File: src/rtl/w_ram_tile_loader.sv
// Weight tile loader: streams one row-major tile from the weight BRAM into banked W-RAM.
// Optional macro W_LOADER_CYCLE_COUNT_EN adds a saturating 16-bit busy-cycle counter port.
module w_ram_tile_loader #(
    parameter int INTEGER_BIT      = 7,
    parameter int W_RAM_ADDR_WIDTH = 7,
    parameter int BRAM_ADDR_WIDTH  = 32,
    parameter int BRAM_LATENCY     = 2,
    parameter int NUM_BANKS        = 1
) (
    input  logic                        clk,
    input  logic                        rst,
    input  logic                        start,
    input  logic                        abort,
    output logic                        busy,
    output logic                        done,
    input  logic                        ws_os,
    input  logic [INTEGER_BIT-1:0]      col_size,
    input  logic [INTEGER_BIT-1:0]      row_size,
    input  logic [INTEGER_BIT-1:0]      bram_row_size,
    input  logic [INTEGER_BIT-1:0]      bram_col_start_index,
    input  logic [INTEGER_BIT-1:0]      bram_row_start_index,
    input  logic [W_RAM_ADDR_WIDTH-1:0] w_ram_start_addr,
    output logic [BRAM_ADDR_WIDTH-1:0]  addr_w_bram,
    output logic                        enable_w_bram,
    output logic [NUM_BANKS-1:0]        w_ram_write_req,
    output logic [W_RAM_ADDR_WIDTH-1:0] w_ram_write_addr,
    output logic [INTEGER_BIT-1:0]      w_ram_index_addr
`ifdef W_LOADER_CYCLE_COUNT_EN
    ,
    output logic [15:0]                 cycle_count
`endif
);

    localparam logic [1:0] S_IDLE  = 2'd0;
    localparam logic [1:0] S_ISSUE = 2'd1;
    localparam logic [1:0] S_DRAIN = 2'd2;
    localparam logic [1:0] S_DONE  = 2'd3;

    localparam int DW = $clog2(BRAM_LATENCY + 1);
    localparam logic [INTEGER_BIT-1:0] ONE = INTEGER_BIT'(1);

    logic [1:0]                  state;
    logic [INTEGER_BIT-1:0]      c, r;
    logic [DW-1:0]               drain_cnt;

    logic                        cfg_ws;
    logic [INTEGER_BIT-1:0]      cfg_col, cfg_row, cfg_pitch, cfg_cs, cfg_rs;
    logic [W_RAM_ADDR_WIDTH-1:0] cfg_base;

    logic [BRAM_LATENCY-1:0]     pv;
    logic [INTEGER_BIT-1:0]      pc [BRAM_LATENCY];
    logic [INTEGER_BIT-1:0]      pr [BRAM_LATENCY];

    logic                        accept, kill, issuing;

    assign accept  = (state == S_IDLE) && start && !abort;
    assign kill    = abort && (state != S_IDLE);
    assign issuing = (state == S_ISSUE);

    always_ff @(posedge clk) begin
        if (rst) begin
            state     <= S_IDLE;
            c         <= '0;
            r         <= '0;
            drain_cnt <= '0;
            cfg_ws    <= 1'b0;
            cfg_col   <= '0;
            cfg_row   <= '0;
            cfg_pitch <= '0;
            cfg_cs    <= '0;
            cfg_rs    <= '0;
            cfg_base  <= '0;
        end else begin
            case (state)
                S_IDLE: begin
                    if (accept) begin
                        cfg_ws    <= ws_os;
                        cfg_col   <= col_size;
                        cfg_row   <= row_size;
                        cfg_pitch <= bram_row_size;
                        cfg_cs    <= bram_col_start_index;
                        cfg_rs    <= bram_row_start_index;
                        cfg_base  <= w_ram_start_addr;
                        c         <= '0;
                        r         <= '0;
                        state     <= (col_size == '0 || row_size == '0) ? S_DONE : S_ISSUE;
                    end
                end
                S_ISSUE: begin
                    drain_cnt <= '0;
                    if (r == cfg_row - ONE) begin
                        r <= '0;
                        if (c == cfg_col - ONE) state <= S_DRAIN;
                        else                    c <= c + ONE;
                    end else begin
                        r <= r + ONE;
                    end
                end
                S_DRAIN: begin
                    if (drain_cnt == DW'(BRAM_LATENCY - 1)) state <= S_DONE;
                    else                                   drain_cnt <= drain_cnt + DW'(1);
                end
                default: state <= S_IDLE;
            endcase
            if (kill) state <= S_IDLE;
        end
    end

    // Read-side tag pipeline; stage 0 captures the counters of the read issued this cycle.
    always_ff @(posedge clk) begin
        if (rst || kill) begin
            pv <= '0;
            for (int unsigned i = 0; i < BRAM_LATENCY; i++) begin
                pc[i] <= '0;
                pr[i] <= '0;
            end
        end else begin
            pv[0] <= issuing;
            pc[0] <= c;
            pr[0] <= r;
            for (int unsigned i = 1; i < BRAM_LATENCY; i++) begin
                pv[i] <= pv[i-1];
                pc[i] <= pc[i-1];
                pr[i] <= pr[i-1];
            end
        end
    end

    assign busy          = (state != S_IDLE);
    assign done          = (state == S_DONE);
    assign enable_w_bram = issuing;

    always_comb begin
        addr_w_bram = '0;
        if (issuing) begin
            addr_w_bram = (BRAM_ADDR_WIDTH'(cfg_cs) + BRAM_ADDR_WIDTH'(c)) * BRAM_ADDR_WIDTH'(cfg_pitch)
                        + BRAM_ADDR_WIDTH'(cfg_rs) + BRAM_ADDR_WIDTH'(r);
        end
    end

    logic                   wv;
    logic [INTEGER_BIT-1:0] wc, wr, line, bank, line_div;

    always_comb begin
        wv       = pv[BRAM_LATENCY-1];
        wc       = pc[BRAM_LATENCY-1];
        wr       = pr[BRAM_LATENCY-1];
        line     = cfg_ws ? wc : (cfg_col - ONE - wc);
        bank     = line % INTEGER_BIT'(NUM_BANKS);
        line_div = line / INTEGER_BIT'(NUM_BANKS);
        w_ram_write_req  = '0;
        w_ram_write_addr = '0;
        w_ram_index_addr = '0;
        if (wv) begin
            w_ram_write_req  = NUM_BANKS'(1) << bank;
            w_ram_write_addr = cfg_base + W_RAM_ADDR_WIDTH'(line_div);
            w_ram_index_addr = wr;
        end
    end

`ifdef W_LOADER_CYCLE_COUNT_EN
    always_ff @(posedge clk) begin
        if (rst)                               cycle_count <= '0;
        else if (accept)                       cycle_count <= '0;
        else if (busy && cycle_count != '1)    cycle_count <= cycle_count + 16'd1;
    end
`endif

endmodule

File: config.mk
export PLATFORM = ihp-sg13g2
export DESIGN_NAME = w_ram_tile_loader
export DESIGN_NICKNAME = d
export VERILOG_FILES = /design/src/rtl/w_ram_tile_loader.sv
export SDC_FILE = /design/constraint.sdc
export NUM_CORES = 1
export LEC_CHECK = 0
export ABC_CLOCK_PERIOD_IN_PS = 10390
export BUFFER_PORTS_ARGS = -buffer_cell sg13g2_buf_2
export CORE_MARGIN = 17
export CORE_UTILIZATION = 52
export DETAILED_ROUTE_END_ITERATION = 7
export HOLD_SLACK_MARGIN = 0.03
export PLACE_DENSITY = 0.84
export SLEW_MARGIN = 10
export SYNTH_ARGS = -nofsm -noshare
export SYNTH_HDL_FRONTEND = slang
export SYNTH_SLANG_ARGS = --single-unit
export TNS_END_PERCENT = 20
File: constraint.sdc
create_clock -name clk -period 10.39 [get_ports clk]
set_input_delay 2.5975 -clock clk [delete_from_list [all_inputs] [get_ports clk]]
set_output_delay 2.5975 -clock clk [all_outputs]
set_load 0.02 [all_outputs]
File: ihp-sg13g2_excerpts/config.mk
# Excerpt of ihp-sg13g2/config.mk
# A value set with ?= is a default, which the design's own settings replace.
export DONT_USE_CELLS += \
sg13g2_lgcp_1 \
sg13g2_sighold \
sg13g2_slgcp_1 \
sg13g2_dfrbp_2
export CORE_MARGIN ?= 17.5
export PLACE_DENSITY ?= 0.65
export MIN_ROUTING_LAYER    ?= Metal2
export MAX_ROUTING_LAYER    ?= Metal5
File: ihp-sg13g2_excerpts/tech.lef
# Excerpt of ihp-sg13g2/lef/sg13g2_tech.lef
LAYER Metal1
  TYPE ROUTING ;
  DIRECTION HORIZONTAL ;
  PITCH 0.42 ;
  WIDTH 0.16 ;
END Metal1
LAYER Metal2
  TYPE ROUTING ;
  DIRECTION VERTICAL ;
  PITCH 0.48 ;
  WIDTH 0.20 ;
END Metal2
LAYER Metal3
  TYPE ROUTING ;
  DIRECTION HORIZONTAL ;
  PITCH 0.42 ;
  WIDTH 0.20 ;
END Metal3
LAYER Metal4
  TYPE ROUTING ;
  DIRECTION VERTICAL ;
  PITCH 0.48 ;
  WIDTH 0.20 ;
END Metal4
LAYER Metal5
  TYPE ROUTING ;
  DIRECTION HORIZONTAL ;
  PITCH 0.42 ;
  WIDTH 0.20 ;
END Metal5
# Excerpt of ihp-sg13g2/lef/sg13g2_stdcell.lef
SITE CoreSite
  CLASS CORE ;
  SIZE 0.48 BY 3.78 ;
END CoreSite
File: ihp-sg13g2_excerpts/setRC.tcl
# Excerpt of ihp-sg13g2/setRC.tcl
# Resistance in kohm and capacitance in pF, per um of wire. Final timing uses extracted values instead.
set_layer_rc -layer Metal2 -resistance 2.53519E-03 -capacitance 1.69121E-04
set_layer_rc -layer Metal3 -resistance 1.54329E-03 -capacitance 1.82832E-04
set_layer_rc -layer Metal4 -resistance 6.31424E-04 -capacitance 1.66454E-04
set_layer_rc -layer Metal5 -resistance 6.84051E-04 -capacitance 8.57431E-05
set_wire_rc -signal -resistance 2.07259E-03 -capacitance 1.73072E-04
set_wire_rc -clock -resistance 2.48603E-03 -capacitance 1.44812E-04
File: ihp-sg13g2_excerpts/cells.lib
/* Parts of the Liberty data used for synthesis and timing (excerpt, values as in the source). It
   holds, for a selection of cell families, the type with the most instances after synthesis (run
   1). Some cells of the worst setup path after layout (run 1) are included. Some of that path's
   arcs have their delay table, with only the index points near the path's slews and loads. Where
   several tables fit an arc's edges, the slowest sets its delay; tables that set no delay on this
   path are left out. Further tables are examples, with their first few index points only. Other
   cells, attributes and tables are omitted. */
/* ihp-sg13g2/lib/sg13g2_stdcell_typ_1p20V_25C.lib */
library (sg13g2_stdcell_typ_1p20V_25C) {
  delay_model : table_lookup;
  capacitive_load_unit (1,pf);
  leakage_power_unit : "1pW";
  time_unit : "1ns";
  voltage_unit : "1V";
  input_threshold_pct_fall : 50;
  input_threshold_pct_rise : 50;
  nom_temperature : 25;
  nom_voltage : 1.2;
  output_threshold_pct_fall : 50;
  output_threshold_pct_rise : 50;
  slew_lower_threshold_pct_fall : 20;
  slew_lower_threshold_pct_rise : 20;
  slew_upper_threshold_pct_fall : 80;
  slew_upper_threshold_pct_rise : 80;
  operating_conditions (sg13g2_stdcell_typ_1p20V_25C) {
    process : 1;
    temperature : 25;
    voltage : 1.2;
  }
  power_lut_template (POWER_7x7ds1) {
    variable_1 : input_transition_time;
    variable_2 : total_output_net_capacitance;
  }
  lu_table_template (TIMING_DELAY_7x7ds1) {
    variable_1 : input_net_transition;
    variable_2 : total_output_net_capacitance;
  }
  cell (sg13g2_a21oi_1) {
    area : 9.072;
    cell_leakage_power : 114.477;
    pin (Y) {
      direction : "output";
      function : "!((A1*A2)+B1)";
    }
    pin (A1) {
      direction : "input";
      capacitance : 0.00301392;
      rise_capacitance : 0.00298592;
      fall_capacitance : 0.00304192;
    }
    pin (A2) {
      direction : "input";
      capacitance : 0.00304949;
      rise_capacitance : 0.00309582;
      fall_capacitance : 0.00300316;
    }
    pin (B1) {
      direction : "input";
      capacitance : 0.00287829;
      rise_capacitance : 0.0029488;
      fall_capacitance : 0.00280779;
    }
  }
  cell (sg13g2_a221oi_1) {
    area : 14.5152;
    pin (Y) {
      direction : "output";
      function : "!((A1*A2)+(B1*B2)+C1)";
      timing () {
        related_pin : "B2";
        timing_sense : negative_unate;
        timing_type : combinational;
        when : "(A1 * !A2 * B1 * !C1)";
        cell_rise (TIMING_DELAY_7x7ds1) {
          index_1 ("0.0186, 0.0966");
          index_2 ("0.001, 0.0234");
          values ( \
            "0.107336, 0.3069", \
            "0.136267, 0.33759" \
          );
        }
      }
    }
    pin (A1) {
      direction : "input";
      capacitance : 0.00296655;
      rise_capacitance : 0.00294125;
      fall_capacitance : 0.00299185;
    }
    pin (A2) {
      direction : "input";
      capacitance : 0.00300247;
      rise_capacitance : 0.00305076;
      fall_capacitance : 0.00295419;
    }
    pin (B1) {
      direction : "input";
      capacitance : 0.00292453;
      rise_capacitance : 0.00291621;
      fall_capacitance : 0.00293285;
    }
    pin (B2) {
      direction : "input";
      capacitance : 0.00302059;
      rise_capacitance : 0.00308525;
      fall_capacitance : 0.00295594;
    }
    pin (C1) {
      direction : "input";
      capacitance : 0.0028559;
      rise_capacitance : 0.00293337;
      fall_capacitance : 0.00277843;
    }
  }
  cell (sg13g2_and3_2) {
    area : 12.7008;
    pin (X) {
      direction : "output";
      function : "(A*B*C)";
      timing () {
        related_pin : "C";
        timing_sense : positive_unate;
        timing_type : combinational;
        cell_rise (TIMING_DELAY_7x7ds1) {
          index_1 ("0.0966, 0.174");
          index_2 ("0.001, 0.0468");
          values ( \
            "0.155033, 0.24422", \
            "0.177916, 0.268346" \
          );
        }
      }
    }
    pin (A) {
      direction : "input";
      capacitance : 0.00255446;
      rise_capacitance : 0.00255073;
      fall_capacitance : 0.00255819;
    }
    pin (B) {
      direction : "input";
      capacitance : 0.00252396;
      rise_capacitance : 0.00257083;
      fall_capacitance : 0.00247709;
    }
    pin (C) {
      direction : "input";
      capacitance : 0.00252784;
      rise_capacitance : 0.00258596;
      fall_capacitance : 0.00246972;
    }
  }
  cell (sg13g2_buf_1) {
    area : 7.2576;
    pin (X) {
      direction : "output";
      function : "A";
      timing () {
        related_pin : "A";
        timing_sense : positive_unate;
        timing_type : combinational;
        cell_fall (TIMING_DELAY_7x7ds1) {
          index_1 ("0.0966, 0.174");
          index_2 ("0.001, 0.0234");
          values ( \
            "0.0854813, 0.142136", \
            "0.105421, 0.163464" \
          );
        }
      }
    }
    pin (A) {
      direction : "input";
      capacitance : 0.00226339;
      rise_capacitance : 0.00229273;
      fall_capacitance : 0.00223405;
    }
  }
  cell (sg13g2_nand2_1) {
    area : 7.2576;
    cell_leakage_power : 81.2456;
    pin (Y) {
      direction : "output";
      function : "!(A*B)";
    }
    pin (A) {
      direction : "input";
      capacitance : 0.00288593;
      rise_capacitance : 0.00292764;
      fall_capacitance : 0.00284422;
    }
    pin (B) {
      direction : "input";
      capacitance : 0.00297812;
      rise_capacitance : 0.00309603;
      fall_capacitance : 0.0028602;
    }
  }
  cell (sg13g2_nand3_1) {
    area : 9.072;
    pin (Y) {
      direction : "output";
      function : "!(A*B*C)";
      timing () {
        related_pin : "A";
        timing_sense : negative_unate;
        timing_type : combinational;
        cell_fall (TIMING_DELAY_7x7ds1) {
          index_1 ("0.0966, 0.174");
          index_2 ("0.001, 0.0234");
          values ( \
            "0.0694206, 0.217081", \
            "0.0856332, 0.252329" \
          );
        }
      }
    }
    pin (A) {
      direction : "input";
      capacitance : 0.00287977;
      rise_capacitance : 0.00291574;
      fall_capacitance : 0.0028438;
    }
    pin (B) {
      direction : "input";
      capacitance : 0.00300949;
      rise_capacitance : 0.00311491;
      fall_capacitance : 0.00290407;
    }
    pin (C) {
      direction : "input";
      capacitance : 0.00297917;
      rise_capacitance : 0.00310025;
      fall_capacitance : 0.00285809;
    }
  }
  cell (sg13g2_o21ai_1) {
    area : 9.072;
    pin (Y) {
      direction : "output";
      function : "!((A1+A2)*B1)";
      timing () {
        related_pin : "A1";
        timing_sense : negative_unate;
        timing_type : combinational;
        cell_fall (TIMING_DELAY_7x7ds1) {
          index_1 ("0.0966, 0.174, 0.3294");
          index_2 ("0.001, 0.0234");
          values ( \
            "0.0732122, 0.176555", \
            "0.089886, 0.206298", \
            "0.11147, 0.254549" \
          );
        }
      }
    }
    pin (A1) {
      direction : "input";
      capacitance : 0.00337155;
      rise_capacitance : 0.00346418;
      fall_capacitance : 0.00327892;
    }
    pin (A2) {
      direction : "input";
      capacitance : 0.0033406;
      rise_capacitance : 0.00352754;
      fall_capacitance : 0.00315366;
    }
    pin (B1) {
      direction : "input";
      capacitance : 0.00320963;
      rise_capacitance : 0.00329962;
      fall_capacitance : 0.00311964;
    }
  }
  cell (sg13g2_or3_2) {
    area : 14.5152;
    pin (X) {
      direction : "output";
      function : "(A+B+C)";
      timing () {
        related_pin : "C";
        timing_sense : positive_unate;
        timing_type : combinational;
        cell_fall (TIMING_DELAY_7x7ds1) {
          index_1 ("0.0966, 0.174, 0.3294");
          index_2 ("0.001, 0.0468");
          values ( \
            "0.176926, 0.267841", \
            "0.204113, 0.29589", \
            "0.248011, 0.342316" \
          );
        }
      }
    }
    pin (A) {
      direction : "input";
      capacitance : 0.00258569;
      rise_capacitance : 0.00259398;
      fall_capacitance : 0.00257739;
    }
    pin (B) {
      direction : "input";
      capacitance : 0.00252154;
      rise_capacitance : 0.00255633;
      fall_capacitance : 0.00248675;
    }
    pin (C) {
      direction : "input";
      capacitance : 0.00239671;
      rise_capacitance : 0.002495;
      fall_capacitance : 0.00229842;
    }
  }
  cell (sg13g2_xnor2_1) {
    area : 14.5152;
    cell_leakage_power : 194.767;
    pin (Y) {
      direction : "output";
      function : "!(A^B)";
      internal_power () {
        related_pin : "B";
        rise_power (POWER_7x7ds1) {
          index_1 ("0.0186, 0.0966, 0.174");
          index_2 ("0.001, 0.0234, 0.039");
          values ( \
            "0.00795466, 0.0079216, 0.00774113", \
            "0.00761747, 0.00777512, 0.00773681", \
            "0.00762305, 0.00778906, 0.00773407" \
          );
        }
      }
    }
    pin (A) {
      direction : "input";
      capacitance : 0.00562179;
      rise_capacitance : 0.00565498;
      fall_capacitance : 0.0055886;
    }
    pin (B) {
      direction : "input";
      capacitance : 0.00508831;
      rise_capacitance : 0.00510961;
      fall_capacitance : 0.00506701;
    }
  }
  cell (sg13g2_xor2_1) {
    area : 14.5152;
    pin (X) {
      direction : "output";
      function : "(A^B)";
      timing () {
        related_pin : "B";
        timing_sense : positive_unate;
        timing_type : combinational;
        when : "!A";
        cell_rise (TIMING_DELAY_7x7ds1) {
          index_1 ("0.0966, 0.174, 0.3294, 0.6408");
          index_2 ("0.001, 0.0234, 0.039");
          values ( \
            "0.106176, 0.236836, 0.326459", \
            "0.127468, 0.258204, 0.347816", \
            "0.158904, 0.289961, 0.379787", \
            "0.203132, 0.33678, 0.426962" \
          );
        }
      }
    }
    pin (A) {
      direction : "input";
      capacitance : 0.00574527;
      rise_capacitance : 0.00581365;
      fall_capacitance : 0.00567688;
    }
    pin (B) {
      direction : "input";
      capacitance : 0.00513561;
      rise_capacitance : 0.00521677;
      fall_capacitance : 0.00505445;
    }
  }
}
Cells and area after synthesis (run 1), for the excerpt's cell types

Instances and area:

| cell type                     | count | area (um^2) |
|---|---|---|
| nand2_1                       | 182   | 1320.9 |
| xnor2_1                       | 119   | 1727.3 |
| a21oi_1                       | 104   | 943.5 |
| buf_1                         | 92    | 667.7 |
| o21ai_1                       | 91    | 825.6 |
| nand3_1                       | 48    | 435.5 |
| xor2_1                        | 31    | 450.0 |
| a221oi_1                      | 18    | 261.3 |
| or3_2                         | 2     | 29.0 |
| and3_2                        | 2     | 25.4 |
| types not in the excerpt (30) | 539   | 8779.0 |
| all cells                     | 1228  | 15465.0 |

Cell delays on the worst setup path of the routed design (run 1)

With extracted wires. A load is pins plus wire; the timer also models wire resistance, so a delay can differ from the table's value at that load.

Kind: register to output
Launch clock arrival: 0.2877 ns

Arc by arc:

| cell type | arc      | edges        | input wire delay (ns) | input transition (ns) | output load (pF) | cell delay (ns) | arrival at the output (ns) |
|---|---|---|---|---|---|---|---|
| dfrbpq_1  | CLK -> Q | rise -> rise | 0.0000                | 0.0280                | 0.0158           | 0.2039          | 0.4916 |
| buf_1     | A -> X   | rise -> rise | 0.0001                | 0.0723                | 0.0385           | 0.1808          | 0.6725 |
| nand3_1   | A -> Y   | rise -> fall | 0.0003                | 0.1622                | 0.0144           | 0.1808          | 0.8536 |
| a221oi_1  | A2 -> Y  | fall -> rise | 0.0001                | 0.1556                | 0.0253           | 0.3845          | 1.2382 |
| nor2_2    | B -> Y   | rise -> fall | 0.0004                | 0.3693                | 0.0228           | 0.1544          | 1.3929 |
| buf_1     | A -> X   | fall -> fall | 0.0001                | 0.1137                | 0.0227           | 0.1448          | 1.5378 |
| a221oi_1  | B2 -> Y  | fall -> rise | 0.0002                | 0.0787                | 0.0045           | 0.1614          | 1.6994 |
| o21ai_1   | A1 -> Y  | rise -> fall | 0.0000                | 0.1262                | 0.0120           | 0.1329          | 1.8323 |
| xnor2_1   | B -> Y   | fall -> fall | 0.0002                | 0.0952                | 0.0059           | 0.1240          | 1.9564 |
| xnor2_1   | B -> Y   | fall -> rise | 0.0000                | 0.0670                | 0.0339           | 0.2628          | 2.2193 |
| xor2_1    | B -> X   | rise -> rise | 0.0007                | 0.2995                | 0.0056           | 0.1795          | 2.3994 |
| xnor2_1   | B -> Y   | rise -> fall | 0.0000                | 0.0937                | 0.0242           | 0.1755          | 2.5750 |
| o21ai_1   | A1 -> Y  | fall -> rise | 0.0001                | 0.1561                | 0.0100           | 0.1768          | 2.7519 |
| and3_2    | C -> X   | rise -> rise | 0.0000                | 0.1380                | 0.0134           | 0.1917          | 2.9436 |
| a221oi_1  | A2 -> Y  | rise -> fall | 0.0001                | 0.0541                | 0.0116           | 0.1188          | 3.0625 |
| or3_2     | C -> X   | fall -> fall | 0.0001                | 0.1302                | 0.0157           | 0.2179          | 3.2806 |
| a22oi_1   | B2 -> Y  | fall -> rise | 0.0002                | 0.0596                | 0.0141           | 0.1434          | 3.4242 |
| nand3_1   | B -> Y   | rise -> fall | 0.0002                | 0.1534                | 0.0083           | 0.1419          | 3.5662 |
| and3_2    | A -> X   | fall -> fall | 0.0001                | 0.1018                | 0.0138           | 0.1325          | 3.6988 |
| mux2_1    | S -> X   | fall -> rise | 0.0001                | 0.0376                | 0.0033           | 0.1308          | 3.8297 |
| buf_2     | A -> X   | rise -> rise | 0.0000                | 0.0331                | 0.0220           | 0.0951          | 3.9249 |

Arrival: 3.9251 ns
Required time: 7.7925 ns
Setup slack: 3.8674 ns

==> results of run 1 <==
[cell usage after synthesis]
| cell type | n |
|---|---|
| dfrbpq_1 | 91 |
| nor4_1 | 10 |
| and3_1 | 8 |
| nor3_1 | 35 |
| or2_1 | 15 |
| xnor2_1 | 119 |
| nand2_1 | 182 |
| a21oi_1 | 104 |
| nand2b_1 | 23 |
| and4_1 | 5 |
| xor2_1 | 31 |
| or3_2 | 2 |
| nor3_2 | 1 |
| a221oi_1 | 18 |
| inv_1 | 37 |
| buf_16 | 1 |
| buf_2 | 9 |
| a21o_1 | 28 |
| buf_8 | 6 |
| tiehi | 1 |
| nand4_1 | 16 |
| nor2_2 | 4 |
| and3_2 | 2 |
| mux2_2 | 1 |
| buf_4 | 5 |
| and2_1 | 65 |
| mux2_1 | 7 |
| or3_1 | 4 |
| nand3b_1 | 9 |
| or2_2 | 1 |
| or4_1 | 4 |
| nor2b_1 | 20 |
| o21ai_1 | 91 |
| nand2_2 | 1 |
| nand3_1 | 48 |
| tielo | 1 |
| buf_1 | 92 |
| a21oi_2 | 4 |
| nor2_1 | 103 |
| a22oi_1 | 24 |
[worst min-delay path by stage]
stage	depth (start not counted)	to	slack (ns)
5_1_grt	1	pr[0][9]	0.26
3_5_place_dp	1	pr[0][12]	0.25
2_1_floorplan	1	pc[0][10]	0.24
4_1_cts	1	pr[0][8]	0.25
6_report	1	pr[0][12]	0.25
3_3_place_gp	1	pc[0][13]	0.25
[logic make-up (layout without fill, tap and decap cells)]
| logic type | after synthesis | in the layout |
|---|---|---|
| simple gates | 558 | 558 |
| compound gates | 269 | 269 |
| xor+xnor | 150 | 150 |
| buf+inv | 150 | 203 |
| flops | 91 | 91 |
| mux | 8 | 8 |
| other cells | 2 | 108 |
[sequential cells by signal (all words and copies together), names as in the netlist]
| signal | count |
|---|---|
| c | 7 |
| cfg_col | 7 |
| pc | 14 |
| cfg_cs | 7 |
| pv | 2 |
| pr | 14 |
| cfg_row | 7 |
| cfg_base | 7 |
| cfg_ws | 1 |
| r | 7 |
| drain_cnt | 2 |
| cfg_rs | 7 |
| state | 2 |
| cfg_pitch | 7 |
[routing by layer]
| layer | track usage [%] | vias up | routed length, µm |
|---|---|---|---|
| Metal5 | 0 | - | 61 |
| Metal4 | 0.0626 | 9 | 1380 |
| Metal3 | 14.5 | 272 | 12800 |
| Metal2 | 25.1 | 3704 | 16400 |
| Metal1 | - | 4376 | - |
[power breakdown]
| group | total [W] | internal (W) | switching, W |
|---|---|---|---|
| Combinational | 0.000118 | 0.0000438 | 0.0000739 |
| Sequential | 0.000497 | 0.000488 | 0.00000864 |
| Clock | 0.000336 | 0.000232 | 0.000104 |
| Total | 0.000951 | 0.000764 | 0.000187 |
[critical path, cell delays in order, from the launching register on]
cell and delay (ns):
dfrbpq_1 0.20, buf_1 0.18, nand3_1 0.18, a221oi_1 0.38
nor2_2 0.15, buf_1 0.14, a221oi_1 0.16, o21ai_1 0.13
xnor2_1 0.12, xnor2_1 0.26, xor2_1 0.18, xnor2_1 0.18
o21ai_1 0.18, and3_2 0.19, a221oi_1 0.12, or3_2 0.22
a22oi_1 0.14, nand3_1 0.14, and3_2 0.13, mux2_1 0.13
buf_2 0.10
[final cells by class]
class | count | area, µm²
sequential | 91 | 4460
multi-input combinational | 985 | 9780
clock inverter | 5 | 27.2
tie | 108 | 784
clock buffer | 17 | 749
timing repair buffer | 144 | 1190
fill | 1624 | 12000
inverter | 37 | 201
[per-stage QoR]
| step | cells | worst slack [ns] | area (µm²) |
|---|---|---|---|
| after floorplan | 1334 | 4.92 | 16200 |
| after global routing | 1387 | 3.55 | 17200 |
| final | 1387 | 3.87 | 17200 |
| after detailed placement | 1365 | 4.23 | 16400 |
| after global placement | 1365 | 4.41 | 16400 |
| after CTS | 1387 | 3.90 | 17200 |
==> summary.md, run 1 <==
| Metric | Value |
|---|---|
| Run status | `finished with violations` |
| Violated checks | `max-fanout violations` |
| N_diodes | `0` |
| P_leak | `835 nW` |
| Pre-antenna DRT Iters | `8` |
| Maximum clock rate | `0.153 GHz` |
| Commonest non-fill, non-tap cell in the layout | `nand2_1` |
| Largest net degree at the start of global routing | `17` |
| Final setup vio count | `0` |
| Post-CTS Hold Buffers | `0` |
| Die height | `206 µm` |
| Max VDD drop | `0.000913 V` |
| Final Max Tran Viols | `0` |
| Clk root buf | `buf_8` |
| Compound-cell area share of the yosys netlist | `17.5%` |
| Tap cells | `0` |
| Post-DRT Antenna Nets | `0` |
| XOR/XNOR Fraction of Synth Area | `14.1%` |
| Die X | `206 µm` |
| Slew headroom | `80.6%` |
| Crit end category | `output port` |
| CP Capture Point | `addr_w_bram[12]` |
| Site row count | `45` |
| Mux cell area share after synthesis | `0.950%` |
| Total power | `0.000951 W` |
| # DRC | `0` |
| Area Overhead vs Synth | `11.2%` |
| Worst Path Required | `7.79 ns` |
| Reg clk slew, reported paths | `0.03 ns` |
| Core area | `29,200 µm²` |
| Number of distinct library cells after synthesis | `40` |
| Initial Util | `52.9%` |
| Via-to-Cell Ratio | `6.03` |
| Post-CTS Resized | `0` |
| Mapped Area | `15,500 µm²` |
| First-pass GRT wire length | `49.6 mm` |
| Largest family of logic cells by synthesized area | `simple AND/OR/NAND/NOR gates` |
| CP Class | `flip-flop to output port` |
| CTS Sinks | `91` |
| Ratio of cells with drive above 1 in the final layout | `8.07%` |
| Simple-gate share of the synthesized area | `30.7%` |
| Worst reg2reg endpoint | `c[6]` |
| Startpoint types | `flip-flop` |
| CP startpoint | `cfg_cs[0]` |
| Min Tclk post-route | `6.52 ns` |
| Synth top area share | `28.8%` |
| WHS | `0.253 ns` |
| Sequential-to-total area share from yosys stat | `28.8%` |
| Synth Warn # | `1` |
| Fin. Hold Viols | `0` |
| Mean Syn Cell Area | `12.6 µm²` |
| Hold Startpoint | `pr[0][5]` |
| Max-cap violations | `0` |
| Gpl congestion | `0.488` |
| RSZ-0062 raised after global routing | `false` |
| Pins over their fanout limit | `1` |
| Grt ovf | `0` |
| Setup TNS Final | `0 ns` |
| Total Routing Usage GR | `9.62%` |
| Worst-margin pin slew | `0.485 ns` |
| Top Ports | `97` |
| H-tree Lvls | `4` |
| Most frequent cells in the layout | `nand2_1, xnor2_1, a21oi_1` |
| Initial antenna violation count | `0` |
| CP Data Arrival Time | `3.93 ns` |
| DR vias | `8,361` |
| Port bufs | `79` |
| Initial drt markers | `504` |
| Synth Register Bits | `91` |
| Post-CTS setup buffer count | `0` |
| CTS tree | `built` |
| TritonCTS Buffers | `17` |
| Worst skew pair latency | `0.29 ns` |
| Max FO, Critical Path | `8` |
| WL/cell | `22.1 µm` |
| HPWL after DPL | `24.8 mm` |
| R2R Setup Slk | `7.73 ns` |
| FF-to-FF path depth | `17` |
| Clk buf depth | `2` |
| Post-synthesis cell count | `1,228` |
| Reg-to-reg startpoint | `cfg_col[0]` |
| Tcrit/Tclk final | `62.8%` |
| Power per cell area | `55.3 nW/µm²` |
| Post-synth top area cell | `dfrbpq_1` |
| Fin util | `58.8%` |
| Clock Skew | `0.00689 ns` |
| Vias in the first global route | `8,105` |
| Synth top area cells | `dfrbpq_1, xnor2_1, nand2_1, a21oi_1, o21ai_1` |
| WL final | `30.7 mm` |
| Die area | `42,600 µm²` |
| Layout Nets | `1,431` |
| Min-delay worst type | `flip-flop to flip-flop` |
(Power assumes the default switching activity.)
==> inputs of run 2 (changes only) <==
--- a/config.mk
+++ b/config.mk
@@ -5,13 +5,14 @@
 export SDC_FILE = /design/constraint.sdc
 export NUM_CORES = 1
 export LEC_CHECK = 0
-export ABC_CLOCK_PERIOD_IN_PS = 10390
+export ABC_AREA = 1
+export ABC_CLOCK_PERIOD_IN_PS = 6210
 export BUFFER_PORTS_ARGS = -buffer_cell sg13g2_buf_2
 export CORE_MARGIN = 17
 export CORE_UTILIZATION = 52
 export DETAILED_ROUTE_END_ITERATION = 7
 export HOLD_SLACK_MARGIN = 0.03
-export PLACE_DENSITY = 0.84
+export PLACE_DENSITY = 0.85
 export SLEW_MARGIN = 10
 export SYNTH_ARGS = -nofsm -noshare
 export SYNTH_HDL_FRONTEND = slang
==> constraint.sdc (replaced) <==
create_clock -name clk -period 6.21 [get_ports clk]
set_input_delay 1.5525 -clock clk [delete_from_list [all_inputs] [get_ports clk]]
set_output_delay 1.5525 -clock clk [all_outputs]
set_load 0.02 [all_outputs]
==> run 2 against run 1 <==
Net effect:
- the run still ends with max-fanout violations unresolved
- die area decreased by 15%
- setup slack got worse by 2.6 ns
- sequential power increased by 72%
- hold slack improved by 0.0038 ns
- register-to-register slack got worse by 3.9 ns
- sequential share of layout area increased by 4.0 points
- highest routed layer unchanged
==> summary.md, run 2 <==
| Metric | Value |
|---|---|
| Post-synth top area cell | `dfrbpq_1 (unchanged)` |
| Initial antenna violation count | `0 (unchanged)` |
| Power per cell area | `117 nW/µm² (was 55.3 nW/µm²)` |
| Clock Skew | `0.00596 ns (was 0.00689 ns)` |
| Max-cap violations | `0 (unchanged)` |
| CP delay by family, top | `simple AND/OR/NAND/NOR gates (was compound AO/OA/AOI/OAI gates)` |
| Port bufs | `79 (unchanged)` |
| Post-CTS Hold Buffers | `0 (unchanged)` |
| Placed cell areas | `14,100 µm² (was 16,400 µm²)` |
| DR vias | `6,480 (was 8,361)` |
| Maximum clock rate | `0.202 GHz` |
| Top Ports | `97 (unchanged)` |
| CTS Sinks | `91 (unchanged)` |
| Cell area after layout | `14,900 µm² (was 17,200 µm²)` |
| Die X | `191 µm (was 206 µm)` |
| CP most frequent cell | `nand2_2` |
| Worst Path Required | `4.66 ns (was 7.79 ns)` |
| CTS tree | `built (unchanged)` |
| HPWL after DPL | `19.3 mm (was 24.8 mm)` |
| Mapped Area | `12,800 µm² (was 15,500 µm²)` |
| Violated checks | `max-fanout violations (unchanged)` |
| Max FO, Critical Path | `7 (was 8)` |
| Hold Path Cell Cnt | `1 (unchanged)` |
| Grt ovf | `0 (unchanged)` |
| Max VDD drop | `0.00258 V (was 0.000913 V)` |
| Reg clk slew, reported paths | `0.03 ns (about the same)` |
| Commonest non-fill, non-tap cell in the layout | `inv_1 (was nand2_1)` |
| Crit path largest cell delay | `0.23 ns (was 0.38 ns)` |
| Post-CTS setup buffer count | `0 (unchanged)` |
| Crit-path slowest cell | `dfrbpq_1 (was a221oi_1)` |
| Via-to-Cell Ratio | `5.29 (was 6.03)` |
| Die area | `36,400 µm² (was 42,600 µm²)` |
| Site row count | `40 (was 45)` |
| Vias in the first global route | `6,263 (was 8,105)` |
| Area Overhead vs Synth | `16.4% (was 11.2%)` |
| Number of distinct library cells after synthesis | `35 (was 40)` |
| FF-to-FF path depth | `21 (was 17)` |
| Post-DRT Antenna Nets | `0 (unchanged)` |
| Min Tclk post-route | `4.94 ns` |
| Synth Register Bits | `91 (unchanged)` |
| Final Max Tran Viols | `0 (unchanged)` |
| Pre-antenna DRT Iters | `4 (was 8)` |
| Crit path buffers/inverters | `3 (unchanged)` |
| CP Class | `flip-flop to output port (unchanged)` |
| Ratio of cells with drive above 1 in the final layout | `11.4% (was 8.07%)` |
| TritonCTS Buffers | `17 (unchanged)` |
| Largest registers | `pc (14), pr (14) (unchanged)` |
| Setup TNS Final | `0 ns (unchanged)` |
| First-pass GRT wire length | `38.3 mm (was 49.6 mm)` |
| Mean Syn Cell Area | `12.3 µm² (was 12.6 µm²)` |
| Most frequent cells in the layout | `inv_1, nand2_1, nor2_1 (was nand2_1, xnor2_1, a21oi_1)` |
| Predominant post-synthesis flop cell | `dfrbpq_1 (unchanged)` |
| CP Data Arrival Time | `3.39 ns (was 3.93 ns)` |
| R2R Setup Slk | `3.87 ns (was 7.73 ns)` |
| Worst-margin pin slew | `0.369 ns (was 0.485 ns)` |
| H-tree Lvls | `4 (unchanged)` |
| Initial Util | `54.0% (was 52.9%)` |
| Total Routing Usage GR | `8.77% (was 9.62%)` |
| Synth Warn # | `1 (unchanged)` |
| Run status | `finished with violations (unchanged)` |
| Fin. Hold Viols | `0 (unchanged)` |
| Pins over their fanout limit | `1 (unchanged)` |
| Slew headroom | `85.3% (was 80.6%)` |
| Core area | `23,700 µm² (was 29,200 µm²)` |
| Worst skew pair latency | `0.30 ns (was 0.29 ns)` |
| WL final | `23.4 mm (was 30.7 mm)` |
| Startpoint types | `flip-flop (unchanged)` |
| Largest net degree at the start of global routing | `17 (unchanged)` |
| Filler cell count | `1,302 (was 1,624)` |
| Reg-to-reg startpoint | `cfg_row[0] (was cfg_col[0])` |
| Sequential-to-total area share from yosys stat | `34.9% (was 28.8%)` |
| Initial drt markers | `292 (was 504)` |
| Clk root buf | `buf_8 (unchanged)` |
| Die height | `191 µm (was 206 µm)` |
| Crit end category | `output port (unchanged)` |
| Clk buf depth | `2 (unchanged)` |
| Post-CTS Resized | `0 (unchanged)` |
| Synth top area share | `34.9% (was 28.8%)` |
| Min-delay worst type | `flip-flop to flip-flop (unchanged)` |
| Commonest cells in the synthesized netlist | `inv_1, nand2_1, nor2_1 (was nand2_1, xnor2_1, a21oi_1)` |
| Tap cells | `0 (unchanged)` |
| Fin util | `62.9% (was 58.8%)` |
| Synth top area cells | `dfrbpq_1, xnor2_1, nand2_1, nor2_1, a21oi_1 (was dfrbpq_1, xnor2_1, nand2_1, a21oi_1, o21ai_1)` |
| Count leader, synth | `inv_1 (was nand2_1)` |
| # DRC | `0 (unchanged)` |
| Hold endpoint | `pr[0][11] (was pr[0][12])` |
| Tcrit/Tclk final | `79.6%` |
| Layout Nets | `1,268 (was 1,431)` |
| P_leak | `617 nW (was 835 nW)` |
| Hold Startpoint | `pr[0][4] (was pr[0][5])` |
| Worst reg2reg endpoint | `c[6] (unchanged)` |
| RSZ-0062 raised after global routing | `false (unchanged)` |
| Gpl congestion | `0.510 (was 0.488)` |
| WL/cell | `19.1 µm (was 22.1 µm)` |
| Final setup vio count | `0 (unchanged)` |
| Post-synthesis cell count | `1,036 (was 1,228)` |
| N_diodes | `0 (unchanged)` |
-- run 2: layout make-up --
type | instances | area [µm²] | area share (%)
multi-input combinational | 752 | 7150 | 48.0
sequential | 91 | 4460 | 29.9
timing repair buffer | 109 | 934 | 6.28
inverter | 142 | 787 | 5.29
tie | 108 | 784 | 5.27
clock buffer | 17 | 749 | 5.03
clock inverter | 5 | 27.2 | 0.183
-- run 2: cell families after synthesis --
group,Yosys count,synth area share (%)
AO/OA/AOI/OAI,181,13.3
multiplexers,1,0.142
other,2,0.114
buffers and inverters,191,9.14
flip-flops,91,34.9
XOR/XNOR,111,12.6
AND/OR/NAND/NOR,459,29.9
-- run 2: worst register-to-register path, stage delays in order (launching register included) --
cell and delay (ns):
dfrbpq_1 0.19, nor2_1 0.11, nand2_1 0.12, nor2_1 0.13, inv_1 0.06, nor2_1 0.09
inv_1 0.07, o21ai_1 0.09, nand2b_1 0.07, nor3_1 0.10, nand4_1 0.13, nand2_1 0.14
nand2_1 0.11, nor2_1 0.09, inv_1 0.05, nor2_1 0.10, nand2_1 0.08, nor2_1 0.11
nand2_1 0.09, nor2_1 0.12, xnor2_1 0.11, nor2_1 0.04
-- run 2: metrics by stage --
| stage | std cells | setup slack (ns) | hold WS, ns | total power [W] |
|---|---|---|---|---|
| finish | 1224 | 1.27 | 0.257 | 0.00174 |
| global route | 1224 | 0.883 | 0.263 | 0.00182 |
| CTS | 1224 | 1.26 | 0.257 | 0.00175 |
| detailed placement | 1202 | 1.59 | 0.249 | 0.00118 |
| global placement | 1202 | 1.76 | 0.248 | 0.00117 |
| floorplan | 1142 | 2.01 | 0.246 | 0.00111 |
-- run 2: routing by layer --
metal	track usage, %	wire, µm
Metal2	23.8	13100
Metal3	12.6	9360
Metal4	0	905
Metal5	0	16
-- run 2: worst max-delay path by stage --
stage,startpoint,end,slack [ns],depth (start not counted)
floorplan,c[0],addr_w_bram[14],2.01,30
global route,c[0],addr_w_bram[13],0.88,35
CTS,c[0],addr_w_bram[14],1.26,34
global placement,c[0],addr_w_bram[14],1.76,34
detailed placement,c[0],addr_w_bram[14],1.59,34
finish,c[0],addr_w_bram[14],1.27,34
-- run 2: where the power goes --
part           switching [W]  internal, W
clock               0.000176     0.000388
combinational       0.000204     0.000120
sequential         0.0000181     0.000838
total               0.000398      0.00135
==> inputs of run 3 (changes only) <==
--- a/config.mk
+++ b/config.mk
@@ -6,7 +6,7 @@
 export NUM_CORES = 1
 export LEC_CHECK = 0
 export ABC_AREA = 1
-export ABC_CLOCK_PERIOD_IN_PS = 6210
+export ABC_CLOCK_PERIOD_IN_PS = 5000
 export BUFFER_PORTS_ARGS = -buffer_cell sg13g2_buf_2
 export CORE_MARGIN = 17
 export CORE_UTILIZATION = 52
==> constraint.sdc (replaced) <==
create_clock -name clk -period 5 [get_ports clk]
set_input_delay 1.25 -clock clk [delete_from_list [all_inputs] [get_ports clk]]
set_output_delay 1.25 -clock clk [all_outputs]
set_load 0.02 [all_outputs]
==> run 3 against run 2 <==
Net effect:
- the run still ends with max-fanout violations unresolved
- routed wire length decreased by 2.5%
- flip-flop and latch count unchanged
- largest cell class unchanged
- critical endpoint unchanged
- combinational power increased by 23%
- largest power group unchanged
==> summary.md, run 3 (synthesis results as in run 2) <==
| Metric | Value |
|---|---|
| Violated checks | `max-fanout violations (unchanged)` |
| RSZ-0062 raised after global routing | `false (unchanged)` |
| Worst skew pair latency | `0.30 ns (about the same)` |
| P_leak | `616 nW (was 617 nW)` |
| Post-CTS Resized | `0 (unchanged)` |
| Post-DRT Antenna Nets | `0 (unchanged)` |
| Placed cell areas | `14,100 µm² (about the same)` |
| CTS tree | `built (unchanged)` |
| Ratio of cells with drive above 1 in the final layout | `11.4% (about the same)` |
| Top Ports | `97 (unchanged)` |
| Gpl congestion | `0.511 (was 0.510)` |
| Via-to-Cell Ratio | `5.20 (was 5.29)` |
| Maximum clock rate | `0.218 GHz` |
| Clk buf depth | `2 (unchanged)` |
| Cell area after layout | `14,900 µm² (about the same)` |
| Total Routing Usage GR | `8.64% (was 8.77%)` |
| WHS | `0.256 ns (was 0.257 ns)` |
| Worst-margin pin slew | `0.368 ns (was 0.369 ns)` |
| Min Tclk post-route | `4.59 ns` |
| Max VDD drop | `0.00274 V (was 0.00258 V)` |
| CP Data Arrival Time | `3.34 ns (was 3.39 ns)` |
| Initial antenna violation count | `0 (unchanged)` |
| Core area | `23,700 µm² (unchanged)` |
| Max FO, Critical Path | `7 (unchanged)` |
| Crit end category | `output port (unchanged)` |
| Largest net degree at the start of global routing | `17 (unchanged)` |
| Pins over their fanout limit | `1 (unchanged)` |
| Fin. Hold Viols | `0 (unchanged)` |
| Vias in the first global route | `6,220 (was 6,263)` |
| Filler cell count | `1,284 (was 1,302)` |
| Commonest non-fill, non-tap cell in the layout | `inv_1 (unchanged)` |
| Post-CTS Hold Buffers | `0 (unchanged)` |
| R2R Setup Slk | `2.70 ns (was 3.87 ns)` |
| CP most frequent cell | `nand2_2 (unchanged)` |
| Site row count | `40 (unchanged)` |
| Metal4 wire len | `994 µm (was 905 µm)` |
| Fin util | `63.0% (was 62.9%)` |
| CP Class | `flip-flop to output port (unchanged)` |
| Metal3 routed wirelength | `9.19 mm (was 9.36 mm)` |
| N_diodes | `0 (unchanged)` |
| HPWL after DPL | `19.0 mm (was 19.3 mm)` |
| Area Overhead vs Synth | `16.6% (was 16.4%)` |
| Grt ovf | `0 (unchanged)` |
| Final Max Tran Viols | `0 (unchanged)` |
| Min-delay worst type | `flip-flop to flip-flop (unchanged)` |
| WL final | `22.8 mm (was 23.4 mm)` |
| Clock Skew | `0.00703 ns (was 0.00596 ns)` |
| Detailed-routing wirelength on Metal2 | `12.6 mm (was 13.1 mm)` |
| Port bufs | `79 (unchanged)` |
| Most frequent cells in the layout | `inv_1, nand2_1, nor2_1 (unchanged)` |
| WL/cell | `18.6 µm (was 19.1 µm)` |
| Slew headroom | `85.3% (about the same)` |
| Setup TNS Final | `0 ns (unchanged)` |
| Tcrit/Tclk final | `91.8%` |
| TritonCTS Buffers | `17 (unchanged)` |
| Worst Path Required | `3.75 ns (was 4.66 ns)` |
| Crit path largest cell delay | `0.23 ns (about the same)` |
| Die X | `191 µm (unchanged)` |
| Final setup vio count | `0 (unchanged)` |
| Layout Nets | `1,272 (was 1,268)` |
| Power per cell area | `145 nW/µm² (was 117 nW/µm²)` |
| Tap cells | `0 (unchanged)` |
| # DRC | `0 (unchanged)` |
| Startpoint types | `flip-flop (unchanged)` |
| Initial Util | `54.0% (unchanged)` |
| Crit-path slowest cell | `dfrbpq_1 (unchanged)` |
| Largest registers | `pc (14), pr (14) (unchanged)` |
| Total power | `0.00216 W (was 0.00174 W)` |
| Initial drt markers | `297 (was 292)` |
| Reg clk slew, reported paths | `0.03 ns (about the same)` |
| CTS Sinks | `91 (unchanged)` |
| Die height | `191 µm (unchanged)` |
| Run status | `finished with violations (unchanged)` |
| Max-cap violations | `0 (unchanged)` |
| Die area | `36,400 µm² (unchanged)` |
| First-pass GRT wire length | `37.5 mm (was 38.3 mm)` |
| Pre-antenna DRT Iters | `5 (was 4)` |
| DR vias | `6,383 (was 6,480)` |
| Clk root buf | `buf_8 (unchanged)` |
| Post-CTS setup buffer count | `0 (unchanged)` |
| H-tree Lvls | `4 (unchanged)` |
[run 3: cell types whose count changed in the layout (fill, tap and decap cells not counted)]
cell   delta
buf_1     +4
[run 3: layout make-up]
| type | instances | area (µm²) | share of cell area (%) |
|---|---|---|---|
| Multi-Input combinational cell | 752 | 7150 | 47.9 |
| Sequential cell | 91 | 4460 | 29.9 |
| Timing Repair Buffer | 113 | 963 | 6.46 |
| Inverter | 142 | 787 | 5.28 |
| Tie cell | 108 | 784 | 5.25 |
| Clock buffer | 17 | 749 | 5.02 |
| Clock inverter | 5 | 27.2 | 0.182 |
[run 3: layer usage]
metal	part of all wire, %	global-route usage [%]
Metal5	0.070	0
Metal4	4.4	0
Metal2	55	22.9
Metal3	40	12.8
[run 3: final timing paths]
kind	startpoint	cells past startpoint	end
worst max-delay path	c[0]	34	addr_w_bram[14]
worst min-delay path	pc[0][6]	1	pc[0][13]
worst max register to register	cfg_col[0]	18	c[6]
worst min register to register	pc[0][6]	1	pc[0][13]
[run 3: where the power goes]
| part | internal, W | switching [W] | total (W) |
|---|---|---|---|
| combinational | 0.000149 | 0.000248 | 0.000397 |
| clock | 0.000481 | 0.000214 | 0.000696 |
| sequential | 0.00104 | 0.0000220 | 0.00106 |
| total | 0.00167 | 0.000484 | 0.00216 |
[run 3: per-stage QoR]
| step | setup WS [ns] | std cells |
|---|---|---|
| final | 0.411 | 1228 |
| after global routing | 0.00221 | 1228 |
| after CTS | 0.337 | 1225 |
| after detailed placement | 0.664 | 1203 |
| after global placement | 0.851 | 1203 |
| after floorplan | 1.10 | 1142 |
[run 3: worst max-delay path: cells and delay by family (launching register included)]
family / cells / cell delay (ns)
AOI/OAI and AO/OA: 4 / 0.42
buffers and inverters: 3 / 0.26
DFF: 1 / 0.23
and+or+nand+nor: 27 / 2.13
